`src/rtl/apb_master_interface.sv`:
```
// APB initiator for the floating-point co-processor: turns single host commands
// into APB SETUP/ACCESS transfers, with retry on slave error and an ACCESS timeout.
module apb_master_interface #(
    parameter int TIMEOUT     = 16,
    parameter int MAX_RETRIES = 2
) (
    input  logic        clk,
    input  logic        rst,
    input  logic        req_valid,
    output logic        req_ready,
    input  logic        req_write,
    input  logic [31:0] req_addr,
    input  logic [31:0] req_wdata,
    output logic        resp_valid,
    input  logic        resp_ready,
    output logic [31:0] resp_rdata,
    output logic [1:0]  resp_status,
    output logic [31:0] paddr,
    output logic [31:0] pwdata,
    output logic        pwrite,
    output logic        psel,
    output logic        penable,
    input  logic [31:0] prdata,
    input  logic        pready,
    input  logic        pslverr
);

    typedef enum logic [1:0] {
        IDLE   = 2'd0,
        SETUP  = 2'd1,
        ACCESS = 2'd2,
        RESP   = 2'd3
    } state_t;

    localparam logic [7:0] TIMEOUT_L = 8'(TIMEOUT);
    localparam logic [2:0] RETRY_L   = 3'(MAX_RETRIES);

    localparam logic [1:0] STATUS_OK      = 2'b00;
    localparam logic [1:0] STATUS_SLVERR  = 2'b01;
    localparam logic [1:0] STATUS_TIMEOUT = 2'b10;

    state_t      state_reg;
    logic [7:0]  wait_cnt_reg;
    logic [2:0]  retry_cnt_reg;
    logic [7:0]  wait_cnt_next;

    // Saturating increment: the counter must never wrap back below TIMEOUT.
    assign wait_cnt_next = (wait_cnt_reg == 8'hFF) ? wait_cnt_reg : wait_cnt_reg + 8'd1;

    always_ff @(posedge clk) begin
        if (rst) begin
            state_reg     <= IDLE;
            wait_cnt_reg  <= '0;
            retry_cnt_reg <= '0;
            req_ready     <= 1'b1;
            resp_valid    <= 1'b0;
            resp_rdata    <= '0;
            resp_status   <= STATUS_OK;
            paddr         <= '0;
            pwdata        <= '0;
            pwrite        <= 1'b0;
            psel          <= 1'b0;
            penable       <= 1'b0;
        end else begin
            case (state_reg)
                IDLE: begin
                    if (req_valid) begin
                        paddr         <= req_addr;
                        pwdata        <= req_wdata;
                        pwrite        <= req_write;
                        wait_cnt_reg  <= '0;
                        retry_cnt_reg <= '0;
                        req_ready     <= 1'b0;
                        psel          <= 1'b1;
                        penable       <= 1'b0;
                        state_reg     <= SETUP;
                    end
                end

                SETUP: begin
                    penable   <= 1'b1;
                    state_reg <= ACCESS;
                end

                ACCESS: begin
                    if (pready) begin
                        // A completion wins over a timeout reached in the same cycle.
                        if (!pslverr) begin
                            resp_rdata  <= pwrite ? 32'd0 : prdata;
                            resp_status <= STATUS_OK;
                            psel        <= 1'b0;
                            penable     <= 1'b0;
                            resp_valid  <= 1'b1;
                            state_reg   <= RESP;
                        end else if (retry_cnt_reg < RETRY_L) begin
                            retry_cnt_reg <= retry_cnt_reg + 3'd1;
                            wait_cnt_reg  <= '0;
                            penable       <= 1'b0;
                            state_reg     <= SETUP;
                        end else begin
                            resp_rdata  <= '0;
                            resp_status <= STATUS_SLVERR;
                            psel        <= 1'b0;
                            penable     <= 1'b0;
                            resp_valid  <= 1'b1;
                            state_reg   <= RESP;
                        end
                    end else begin
                        wait_cnt_reg <= wait_cnt_next;
                        if (wait_cnt_next >= TIMEOUT_L) begin
                            resp_rdata  <= '0;
                            resp_status <= STATUS_TIMEOUT;
                            psel        <= 1'b0;
                            penable     <= 1'b0;
                            resp_valid  <= 1'b1;
                            state_reg   <= RESP;
                        end
                    end
                end

                RESP: begin
                    if (resp_ready) begin
                        resp_valid <= 1'b0;
                        req_ready  <= 1'b1;
                        state_reg  <= IDLE;
                    end
                end

                default: begin
                    state_reg <= IDLE;
                end
            endcase
        end
    end

endmodule

```
`config.mk`:
```
export PLATFORM = ihp-sg13g2
export DESIGN_NAME = apb_master_interface
export DESIGN_NICKNAME = d
export VERILOG_FILES = /design/src/rtl/apb_master_interface.sv
export SDC_FILE = /design/constraint.sdc
export NUM_CORES = 1
export LEC_CHECK = 0
export ABC_AREA = 1
export BUFFER_PORTS_ARGS = -buffer_cell sg13g2_buf_2
export CAP_MARGIN = 5
export CORE_AREA = 20 20 169 172
export DETAILED_ROUTE_END_ITERATION = 10
export DIE_AREA = 0 0 189 192
export PLACE_DENSITY = 0.74
export SETUP_SLACK_MARGIN = 0.02
export SKIP_CTS_REPAIR_TIMING = 1
export SYNTH_ARGS = -nofsm -noshare
export SYNTH_HDL_FRONTEND = slang
export SYNTH_SLANG_ARGS = --single-unit
export TNS_END_PERCENT = 10
```
`constraint.sdc`:
```
create_clock -name clk -period 1.35 [get_ports clk]
set_input_delay 0 -clock clk [delete_from_list [all_inputs] [get_ports clk]]
set_output_delay 0 -clock clk [all_outputs]
set_load 0.05 [all_outputs]
```
* Yosys cells after proc, flatten, opt, wreduce, memory -nomap -nowiden
Index checks and enable logic that the tools add are counted.
Widths: inputs -> output; s select.
** Word-level totals
- Bits in registers :: 116
- Logic and storage cells :: 89
- Input port bits :: 103
- Output and inout bits :: 103
** Operators by class
- Muxes and demuxes :: 44
- $add $sub $neg :: 2
- Reduce and logical (&&, ||, !) cells :: 15
- Magnitude comparators :: 2
- Equality and inequality tests :: 14
** Operators with widths (number)
- $mux 32 :: 5
- $mux 8 :: 5
- $mux 2 :: 10
- $pmux 8 s2 :: 1
- $mux 1 :: 13
- $mux 3 :: 4
- $ne 3x3->1 const B :: 4
- $reduce_and 3->1 :: 4
- $reduce_and 4->1 :: 3
- $ne 2x2->1 const B :: 5
- $add 8x1->8 const B :: 1
- $eq 8x8->1 const B :: 1
- $ge 8x5->1 const B :: 1
- $pmux 2 s4 :: 1
- $reduce_bool 2->1 :: 4
- $pmux 1 s2 :: 3
- $pmux 3 s2 :: 1
- $reduce_and 5->1 :: 1
- $eq 2x2->1 const B :: 2
- $ne 4x4->1 const B :: 1
- $add 3x1->3 const B :: 1
- $lt 3x2->1 const B :: 1
- $pmux 1 s3 :: 1
- $reduce_bool 3->1 :: 1
- other kinds (3) :: 3

* Logic depth before layout (Yosys ltp)
- Word-level depth :: 6
- Mapped depth :: 13
- Mapped depth without buffers :: 10

* Worst setup path after synthesis
OpenSTA, ideal clock, no wires.
- Path kind :: register -> register
- Start point :: register wait_cnt_reg[0]
- End point :: register resp_rdata[28]
- Period minus slack after synthesis :: 1.359 ns
- Path slack :: -0.009 ns
- Data required time :: 1.218 ns
- Setup time :: 0.132 ns
- Path buffers :: 3
- Cell stages (with the launch flop) :: 13
- Arrival :: 1.226 ns
- Path through :: dfrbpq_1 -> nand2_2 -> nor3_2 -> nand3_1 -> nor3_2 -> nor2b_2 -> nand2_2 -> buf_8 -> nand2_2 -> buf_8 -> buf_16 -> nand2_2 -> a21oi_2
** Between the ends
- Word-level cells in the longest chain between the ends :: 5
- Elaborated cells between the ends (all ways) :: 6
- Classes of those cells :: add/sub: 1; order compare: 1; eq/ne: 1; mux: 1; reduce/logical: 2
** Ends and longest elaborated chain
- start: declaration :: line 43 : logic [7:0] wait_cnt_reg;
- start signal: assignment :: line 109 : wait_cnt_reg <= wait_cnt_next;
- $add 8x1->8 / $eq 8x8->1 (equally long branches) :: line 48 : assign wait_cnt_next = (wait_cnt_reg == 8'hFF) ? wait_cnt_reg : wait_cnt_reg + 8'd1;
- $mux 8 * :: line 48
- $ge 8x5->1 * :: line 110 : if (wait_cnt_next >= TIMEOUT_L) begin
- $reduce_bool 2->1 (no source line) *
- $reduce_and 3->1 (no source line) *
- end signal: assignment :: line 89 : resp_rdata <= pwrite ? 32'd0 : prdata;
- end: declaration :: line 16 : output logic [31:0] resp_rdata,
Every way passes the cells marked *; elsewhere a longest branch is shown, timed or not.
A chain may end at the register's enable or synchronous reset.

* Final worst setup path
- Start point :: register wait_cnt_reg[0]
- End point :: register resp_rdata[12]
The elaborated chain is that of the path after synthesis.

==> summary.txt <==
Run status
  • Status: finished with violations
  • Violated checks: fanout limit, setup timing

STA
  • Crit path time final: between 1 and 1.5 ns
  • Max-fanout violation count: 1
  • Post-route clock period utilization: 1.035
  • Final setup viols: 32
  • RSZ-0062 raised after global routing: true
  • Final WS setup: -0.04730 ns
  • Hold Fails Final Rpt: 0
  • Slew @ Worst Pin: 0.2497 ns
  • Fmax: 0.7157 GHz
  • Hold slack: between 0.003 and 0.004 ns
  • Clock Skews: 0.01014 ns
  • TNS Setup: -0.8110 ns
  • Slew margin rel.: 0.9004
  • Max-slew violation count: 0

Cells and area
  • Register area: about 0.0057 sq mm
  • Fin nets: 1197
  • Multi-input combinational cell area: 0.003328 sq mm
  • Non-Filler Instances: about 1100
  • Util after Layout: 0.7404
  • Share of cells above drive strength 1: 0.3204
  • Top Registers: paddr x32, pwdata x32, resp_rdata x32
  • FILL cells: 886
  • Post-route cell area: 0.01624 sq mm
  • Diode count: 0
  • Area delta synth->final: 62.95%

Setup path
  • Arr. time, crit path: 1.63 ns
  • Crit path launch: wait_cnt_reg[0]
  • Setup CP Type: flip-flop to flip-flop
  • Slowest cell delay on critical path: ~0.20 ns
  • Startpoint Class: flip-flop
  • Delay-heaviest family, CP: simple AND/OR/NAND/NOR gates
  • Worst r2r src: wait_cnt_reg[0]
  • Worst Path Buf+Inv: 2
  • Critical Path RT: 1.58 ns
  • Maximum fanout along the worst path: 8
  • CP cell instances: nand2_2, nor3_2, xnor2_1, nand2_1, nor2_1, nand2_2, nand2_2, buf_4, buf_4, nand2_2, a21oi_2
  • CP most frequent cell: nand2_2
  • Slowest CP cell: dfrbpq_2
  • Worst Setup End Kind: flip-flop

Power
  • NetSw: between 2 and 2.5 mW
  • Sw Ratio: 0.2084
  • Comb pwr share: 0.127
  • Final Power: roughly 11 mW
  • Int Pwr: 9.058 mW
  • P_leak: 517.0 nW
  • Peak supply drop: approximately 7.7 mV
  • Clk pwr share: 0.431
  • Flop pwr share: 0.442
  • Pwr Density: 704.6 mW/mm^2

GRT
  • First-pass GRT wire length: 35.23 mm
  • Pin count of the biggest net entering global routing: 17
  • Grt ovf: 0
  • Antenna violations before repair: 0
  • Vias in the first global route: 5236
  • Total track usage: 0.08528

Synth
  • Distinct cell type count after synthesis: 26
  • Cells after Synth: 585
  • Ys Warns: 1
  • FF+latch count, synth: around 120
  • Avg Cell Area, Syn: approximately 17 sq um
  • Synthesized cell area: 0.009966 sq mm
  • Seq/Total Area, Yosys: 0.5702
  • Post-synth top flop: dfrbpq_1

Clock network
  • Worst skew pair latency: 0.36 ns
  • Clock Path Buffers: 3
  • Root Buffer: buf_8
  • CTS tree: done
  • Total number of H-tree levels: 5
  • Reg clk slew, reported paths: about 0.02 ns
  • Num CTS Buffers: 49
  • Clock tree sinks: 116

Detailed routing
  • DRT Pass-1 Iters: 4
  • Iter 0 DRT Violations: 263
  • Routed Antenna Nets: 0
  • Vias: 5502
  • Final WL: 26.77 mm
  • Post-route DRC: 0
  • Wire per inst: ~24 microns
  • Vias/cell: 4.979

Placement
  • DP Wirelength: between 15 and 20 mm
  • DP Worst Slack: -0.03238 ns
  • Placed Instance Area: approximately 0.013 sq mm
  • RePlAce Congestion: 0.6084
  • Placed Cells: 932
  • IO Port Bufs: 205

Die
  • Row cnt: 39
  • Die ar.: around 0.036 sq mm
  • Die width: 189 microns
  • Well Taps: 0
  • Die H: 192 microns
  • I/O pin count: 206
  • Initial Util: 0.4543
  • Core Area: around 0.022 sq mm

Worst hold path
  • Min-delay src: req_valid
  • Worst hold path class: primary input to flip-flop

Flow run
  • Maxcap violations: 0
[routing by layer]
layer	wire length [microns]	share of wire	up-vias	GRT usage
Metal5	0	0	-	0
Metal2	14490	0.54	2452	0.2005
Metal3	11610	0.43	121	0.1468
Metal4	667	0.025	0	0
Metal1	-	-	2929	-
[tightest hold or removal path, stage by stage]
cell and delay (ns):
buf_2 0.06, inv_1 0.06, a21oi_1 0.13, a21oi_1 0.07
[kinds of logic after synthesis]
family                    count (synthesis)  share of synthesized area
xor gates and xnor gates                  3                   0.004369
AOI/OAI and AO/OA                       189                     0.1891
buffers and inverters                   126                    0.09667
other                                     1                  0.0007282
DFF                                     116                     0.5702
and+or+nand+nor                         150                     0.1389
[cell type report]
class	instances	share of cell area
Clock buffer	50	0.09306
Sequential cell	116	0.3501
Timing Repair Buffer	385	0.2675
Tie cell	116	0.05184
Clock inverter	12	0.004022
Multi-Input combinational cell	342	0.2049
Inverter	84	0.02860
[placed cells by master, fill, tap and decap left out, types with 3 or more instances in the layout]
master,count
nand2_1,23
nand2_2,33
a21oi_1,83
nor3_1,7
o21ai_1,72
buf_16,17
a21oi_2,32
dlygate4sd3_1,101
buf_4,3
dfrbpq_1,114
inv_1,94
buf_2,217
buf_1,53
nor2_1,9
buf_8,44
tiehi,116
and2_1,32
nand3_1,38
[path summary, 6_finish.rpt]
kind,slack (ns),cells past startpoint,end
worst max-delay path,-0.05,11,resp_rdata[12]
worst min-delay path,0.004,4,penable
worst max register to register,-0.05,11,resp_rdata[12]
worst min register to register,0.30,1,retry_cnt_reg[2]
[synthesized netlist by cell type (all sizes together), types with 2 or more instances]
library cell / instances / area [sq um]
a21o: 2 / 25.40
nor2b: 2 / 21.77
nor3: 9 / 96.16
xnor2: 2 / 29.03
nand3: 38 / 344.7
dfrbpq: 116 / 5683
nor2: 10 / 76.20
o21ai: 72 / 653.2
a21oi: 115 / 1207
buf: 42 / 500.8
inv: 84 / 462.7
nand2: 56 / 522.5
and2: 32 / 290.3
[power by group through the flow]
stage          Sequential (mW)  Combinational [mW]  Clock, mW
2_1_floorplan             5.45               0.406          0
3_3_place_gp              5.08                1.19          0
3_5_place_dp              5.09                1.20          0
4_1_cts                   5.06                1.21       4.97
5_1_grt                   5.08                1.55       5.18
6_report                  5.06                1.45       4.93
No activity file was read; power rests on OpenSTA's default activity.
